### config.mk
export PLATFORM = asap7
export DESIGN_NAME = crash_detector_multi
export DESIGN_NICKNAME = d
export VERILOG_FILES = /design/src/rtl/crash_detector_multi.sv
export SDC_FILE = /design/constraint.sdc
export NUM_CORES = 1
export LEC_CHECK = 0
export ABC_AREA = 1
export BUFFER_PORTS_ARGS = -buffer_cell BUFx2_ASAP7_75t_R
export CORE_MARGIN = 1
export CORE_UTILIZATION = 58
export CORNER = TC
export DETAILED_ROUTE_END_ITERATION = 7
export HOLD_SLACK_MARGIN = 6.0
export PLACE_DENSITY = 0.83
export SYNTH_ARGS = -nofsm -noshare
export SYNTH_HDL_FRONTEND = slang
export SYNTH_SLANG_ARGS = --single-unit
### constraint.sdc
# times in ps, capacitances in fF
create_clock -name clk -period 340 [get_ports clk]
set_input_delay 68 -clock clk [delete_from_list [all_inputs] [get_ports clk]]
set_output_delay 68 -clock clk [all_outputs]
set_load 1 [all_outputs]
### src/rtl/crash_detector_multi.sv
// -----------------------------------------------------------------------------
// crash_detector_multi
//
// Collision detector for the asteroid dodging game. One player lane mask is
// compared against NUM_OBJ object lane masks. All masks are active-low: a 0
// bit means that lane/segment is occupied. A collision produces a single
// crash strobe, costs one life and then opens an invulnerability (grace)
// window. After grace, the detector waits for the overlap to clear before it
// re-arms, so a lingering overlap never costs a second life.
//
// Ports
//   clk          in   1                  system clock, rising edge
//   rst          in   1                  synchronous reset, active-high
//   enable       in   1                  game running; gates detection and
//                                        the grace countdown
//   player_pos   in   WIDTH              player mask, active-low
//   object_pos   in   NUM_OBJ*WIDTH      object i at [i*WIDTH +: WIDTH]
//   display_out  out  WIDTH              AND of player and all object masks
//   crash_pulse  out  1                  one-cycle crash strobe
//   crash_obj    out  NUM_OBJ            objects involved in the last crash
//   lives_left   out  $clog2(LIVES+1)    remaining lives
//   grace_active out  1                  high while the grace window runs
//   game_over    out  1                  sticky once lives reach zero
//
// All outputs are driven straight from flops.
// -----------------------------------------------------------------------------
module crash_detector_multi #(
  parameter int               WIDTH        = 7,
  parameter int               NUM_OBJ      = 4,
  parameter logic [WIDTH-1:0] CHECK_MASK   = 7'b0111111,
  parameter int               LIVES        = 3,
  parameter int               GRACE_CYCLES = 25000000
) (
  input  logic                       clk,
  input  logic                       rst,
  input  logic                       enable,
  input  logic [WIDTH-1:0]           player_pos,
  input  logic [NUM_OBJ*WIDTH-1:0]   object_pos,
  output logic [WIDTH-1:0]           display_out,
  output logic                       crash_pulse,
  output logic [NUM_OBJ-1:0]         crash_obj,
  output logic [$clog2(LIVES+1)-1:0] lives_left,
  output logic                       grace_active,
  output logic                       game_over
);

  // ---------------------------------------------------------------------------
  // Derived widths and constants
  // ---------------------------------------------------------------------------
  localparam int LIVES_W = $clog2(LIVES + 1);
  // A zero-length grace still needs a one-bit counter to keep the code legal.
  localparam int CNT_W   = (GRACE_CYCLES > 0) ? $clog2(GRACE_CYCLES + 1) : 1;

  localparam logic [LIVES_W-1:0] LIVES_INIT = LIVES_W'(LIVES);
  localparam logic [LIVES_W-1:0] LIVES_ZERO = {LIVES_W{1'b0}};
  localparam logic [LIVES_W-1:0] LIVES_ONE  = LIVES_W'(1);

  localparam logic [CNT_W-1:0] CNT_ZERO   = {CNT_W{1'b0}};
  localparam logic [CNT_W-1:0] CNT_ONE    = CNT_W'(1);
  // The load value is one less than the window length because the cycle in
  // which the counter reads zero is itself the last grace cycle.
  localparam logic [CNT_W-1:0] GRACE_LOAD =
    CNT_W'((GRACE_CYCLES > 0) ? (GRACE_CYCLES - 1) : 0);

  localparam logic [WIDTH-1:0]   DISP_IDLE = {WIDTH{1'b1}};
  localparam logic [NUM_OBJ-1:0] OBJ_NONE  = {NUM_OBJ{1'b0}};

  // State encoding: five states need three bits.
  localparam logic [2:0] ST_NOCRASH = 3'd0;
  localparam logic [2:0] ST_CRASH   = 3'd1;
  localparam logic [2:0] ST_GRACE   = 3'd2;
  localparam logic [2:0] ST_WAIT    = 3'd3;
  localparam logic [2:0] ST_OVER    = 3'd4;

  // ---------------------------------------------------------------------------
  // Registers
  // ---------------------------------------------------------------------------
  logic [2:0]         state_q,        state_d;
  logic [CNT_W-1:0]   grace_cnt_q,    grace_cnt_d;
  logic [WIDTH-1:0]   display_q,      display_d;
  logic               crash_pulse_q,  crash_pulse_d;
  logic [NUM_OBJ-1:0] crash_obj_q,    crash_obj_d;
  logic [LIVES_W-1:0] lives_q,        lives_d;
  logic               grace_active_q, grace_active_d;
  logic               game_over_q,    game_over_d;

  // ---------------------------------------------------------------------------
  // Combinational helpers
  // ---------------------------------------------------------------------------
  logic [NUM_OBJ-1:0] overlap_s;
  logic               hit_s;
  logic [WIDTH-1:0]   display_and_s;
  logic [LIVES_W-1:0] lives_dec_s;

  // Per-object overlap: a lane occupied (0) in both masks and enabled in
  // CHECK_MASK is a collision. Also builds the merged display mask.
  always_comb begin
    overlap_s     = OBJ_NONE;
    display_and_s = player_pos;
    for (int i = 0; i < NUM_OBJ; i++) begin
      overlap_s[i]  = |(~player_pos & ~object_pos[i*WIDTH +: WIDTH] & CHECK_MASK);
      display_and_s = display_and_s & object_pos[i*WIDTH +: WIDTH];
    end
  end

  // Any-object collision flag.
  always_comb begin
    if (overlap_s != OBJ_NONE) begin
      hit_s = 1'b1;
    end else begin
      hit_s = 1'b0;
    end
  end

  // Saturating decrement so the lives counter can never wrap below zero.
  always_comb begin
    if (lives_q == LIVES_ZERO) begin
      lives_dec_s = LIVES_ZERO;
    end else begin
      lives_dec_s = lives_q - LIVES_ONE;
    end
  end

  // ---------------------------------------------------------------------------
  // Next-state and output logic
  // ---------------------------------------------------------------------------
  // Crash sequencing: detect, report one strobe, run grace, wait for the
  // overlap to clear, or park in OVER once all lives are gone.
  always_comb begin
    state_d        = state_q;
    grace_cnt_d    = grace_cnt_q;
    display_d      = display_and_s;
    crash_pulse_d  = 1'b0;
    crash_obj_d    = crash_obj_q;
    lives_d        = lives_q;
    grace_active_d = grace_active_q;
    game_over_d    = game_over_q;

    case (state_q)
      ST_NOCRASH: begin
        if (enable && hit_s) begin
          state_d     = ST_CRASH;
          crash_obj_d = overlap_s;
        end else begin
          state_d     = ST_NOCRASH;
        end
      end

      // Reported one cycle after detection; enable is not consulted here so
      // a detected crash is always accounted for.
      ST_CRASH: begin
        crash_pulse_d = 1'b1;
        lives_d       = lives_dec_s;
        if (lives_dec_s == LIVES_ZERO) begin
          state_d        = ST_OVER;
          game_over_d    = 1'b1;
          grace_active_d = 1'b0;
        end else if (GRACE_CYCLES > 0) begin
          state_d        = ST_GRACE;
          grace_cnt_d    = GRACE_LOAD;
          grace_active_d = 1'b1;
        end else begin
          state_d        = ST_WAIT;
        end
      end

      // Hits are ignored; the countdown only advances while the game runs.
      ST_GRACE: begin
        if (enable) begin
          if (grace_cnt_q == CNT_ZERO) begin
            state_d        = ST_WAIT;
            grace_active_d = 1'b0;
          end else begin
            grace_cnt_d    = grace_cnt_q - CNT_ONE;
          end
        end else begin
          grace_cnt_d = grace_cnt_q;
        end
      end

      // Re-arm only after a cycle with no overlap, regardless of enable.
      ST_WAIT: begin
        if (!hit_s) begin
          state_d = ST_NOCRASH;
        end else begin
          state_d = ST_WAIT;
        end
      end

      ST_OVER: begin
        state_d        = ST_OVER;
        game_over_d    = 1'b1;
        lives_d        = LIVES_ZERO;
        grace_active_d = 1'b0;
      end

      // Illegal codes recover to NOCRASH and leave the status outputs alone.
      default: begin
        state_d       = ST_NOCRASH;
        crash_pulse_d = crash_pulse_q;
      end
    endcase
  end

  // ---------------------------------------------------------------------------
  // State registers
  // ---------------------------------------------------------------------------
  // Synchronous reset has priority over every state, including GRACE and OVER.
  always_ff @(posedge clk) begin
    if (rst) begin
      state_q        <= ST_NOCRASH;
      grace_cnt_q    <= CNT_ZERO;
      display_q      <= DISP_IDLE;
      crash_pulse_q  <= 1'b0;
      crash_obj_q    <= OBJ_NONE;
      lives_q        <= LIVES_INIT;
      grace_active_q <= 1'b0;
      game_over_q    <= 1'b0;
    end else begin
      state_q        <= state_d;
      grace_cnt_q    <= grace_cnt_d;
      display_q      <= display_d;
      crash_pulse_q  <= crash_pulse_d;
      crash_obj_q    <= crash_obj_d;
      lives_q        <= lives_d;
      grace_active_q <= grace_active_d;
      game_over_q    <= game_over_d;
    end
  end

  // ---------------------------------------------------------------------------
  // Outputs
  // ---------------------------------------------------------------------------
  assign display_out  = display_q;
  assign crash_pulse  = crash_pulse_q;
  assign crash_obj    = crash_obj_q;
  assign lives_left   = lives_q;
  assign grace_active = grace_active_q;
  assign game_over    = game_over_q;

endmodule

==> summary.txt <==
Status
  – Outcome: finished clean

Critical path
  – CP Launch Type: flop
  – Data arrival, critical path: 366 ps
  – Critical path capture point: grace_cnt_q[1]
  – Critical path type: flop to flop
  – RR Endpoint: grace_cnt_q[1]
  – Reg-to-Reg Start: grace_cnt_q[9]
  – R2R Setup Slk: 15 ps
  – CP Capture Type: flop
  – CP startpoint: grace_cnt_q[9]
  – Crit path required time: 381 ps
  – FF-to-FF path depth: 9
  – Critical path peak fanout: 20

Logic synthesis
  – Yosys top cell by area: DFFHQNx1
  – Avg Inst Size Synth: 0.1159 um2
  – Synth Instances: 374
  – Synth Net Count: 412
  – Synth cell types: 27
  – Top post-synthesis cells by area: DFFHQNx1 30%, NOR2x1 13%, OAI21x1 9.7%
  – Synth Warn #: 1
  – Post-synth top cells: 62 x INVx1, 62 x NOR2x1, 45 x NAND2x1, 44 x DFFHQNx1, 36 x OAI21x1
  – #FFs+latches synth: 44
  – Sequential fraction of the synthesis area: 0.2960
  – Area of the mapped netlist: 43.35 um2
  – Primary FF master, synth: DFFHQNx1
  – Yosys top cell area share: 0.2960
  – Async set-reset flop share out of synthesis: 0

Cells and area
  – Fin area: 49.54 um2
  – Final core utilization: 0.6894
  – Final net count: 473
  – Area used by multi-input combinational logic: 26.29 um2
  – P&R area growth vs syn: 14.30%
  – Register area: 12.83 um2
  – Post-Layout Cell Count: 498
  – Number of fill cells in the layout: 392
  – ANT cells: 0
  – Share of cells above drive strength 1: 0.2500

Floorplanning
  – I/O pin count: 54
  – Core Rows: 31
  – Die W: 10.64 um
  – Die H: 10.64 um
  – Die area: 113.3 um2
  – CORE AREA: 71.86 um2
  – Starting Density: 0.6032

Global route
  – Total Routing Usage GR: 0.08480
  – Largest net degree at the start of global routing: 29
  – GR Overflow Total: 0
  – Via count of the first global-routing pass: 3109
  – First-pass GRT wire length: 1271 um

Run
  – Max cap viols: 0

Timing
  – Clock Skew: 7.152 ps
  – Fin crit period: 324.9 ps
  – Relative slew slack: 0.4019
  – Number of max-slew violations in the final report: 0
  – Final Hold Vio Count: 0
  – Fmax: 3077 MHz
  – Final period util: 0.9557
  – Endpoints failing setup: 0
  – Setup TNS: 0 ps
  – Slew at the pin with the worst max-slew slack: 191.4 ps
  – RSZ-0062 raised after global routing: false

Place
  – Placed Cells: 484
  – Detailed Place HPWL: 584.8 um
  – Port buffer count: 53
  – Placed Area: 48.36 um2
  – RePlAce Congestion: 0.5798

Detailed routing
  – Vias/cell: 6.223
  – Residual DRC: 0
  – Initial drt markers: 19
  – Wirelength per Cell: 1.470 um
  – Vias: 3099
  – Routed wire length: 732 um
  – Antenna viol nets, final: 0
  – First drt pass iteration count: 3

Clocking
  – CTS max path bufs: 2
  – H-tree lvl count: 2
  – Num CTS Buffers: 5
  – Clock transition at path regs: 45 ps
  – Worst skew pair latency: 57 ps
  – TritonCTS clock tree: built
  – CTS root buf: BUFx2
  – Setup Fix Bufs, Post-CTS: 0
  – CTS resizes: 0
  – CTS Hold Buffers Added: 0
  – Sink Count: 44

Power and ir drop
  – Pwr Density: 13060 nW/um2
  – IR Drop Worst-Case VDD: 0.003215 V
  – Lkg Pwr: 38.00 nW

Worst hold path
  – Hold WC Path Type: input port to flop
==> routing by layer <==
metal,vias to the layer above,global-route usage,routed length (um)
M6,0,0,0
M4,40,0.03642,78
M2,1588,0.1727,256
M1,1315,-,-
M5,0,0.03151,42
M7,-,0,0
M3,156,0.1722,353
==> registers in the layout (all words and copies together) (netlist names) <==
register      count
crash_obj         4
lives_left        2
display_out       7
state_q           3
game_over         1
crash_pulse       1
grace_active      1
grace_cnt_q      25
==> how the worst min path moves through the flow <==
stage,start,endpoint,slack (ps),cells past startpoint
after floorplan,game_over,game_over,52,1
after global placement,game_over,game_over,54,1
after detailed placement,game_over,game_over,55,1
after CTS,object_pos[20],display_out[6],22,2
after global routing,object_pos[20],display_out[6],19,2
final,object_pos[20],display_out[6],24,2
==> logic make-up (layout without fill, tap and decap cells) <==
logic type / Yosys count / count (layout) / share of synthesized area
buf+inv: 76 / 138 / 0.09754
compound gates: 96 / 96 / 0.2566
xor+xnor: 1 / 1 / 0.003700
simple gates: 157 / 157 / 0.3461
flops: 44 / 44 / 0.2960
==> final cells by class <==
cell class                 instances  area share
multi-input combinational        254      0.5306
sequential                        44      0.2590
timing repair buffer              65      0.1015
inverter                          65     0.05915
tap                               62     0.03649
clock buffer                       6    0.009712
clock inverter                     2    0.003531
==> metrics by stage <==
stage          hold WS [ps]  setup WS, ps  power, mW
2_1_floorplan         52.29         36.90     0.5299
3_3_place_gp          54.00         18.37     0.5586
3_5_place_dp          54.67         12.51     0.5628
4_1_cts               22.15         9.830     0.6349
5_1_grt               18.95         1.259     0.6736
6_report              23.92         15.05     0.6473
==> worst max-delay path, stage by stage (launching register included) <==
cell and delay [ps]:
DFFHQNx1 71, NAND2x1 30, NOR2x1 34, NAND2x2 31, NOR3x1 22, AOI21x1 24, OAI21x1 18, BUFx6f 32
AND2x2 29, NOR2x1 11
==> layout by cell type, fill, tap and decap left out, drive strengths merged, types with 9 or more instances in the layout <==
master / n
BUF: 71
INV: 67
NOR2: 64
NAND2: 48
DFFHQN: 44
OAI21: 36
AOI21: 27
AO21: 16
AND2: 15
OA22: 9
==> power by group <==
part	switching (mW)	internal, mW
clock	0.0531	0.0236
sequential	0.0275	0.195
combinational	0.214	0.133
total	0.295	0.352
(Power assumes the default switching activity.)
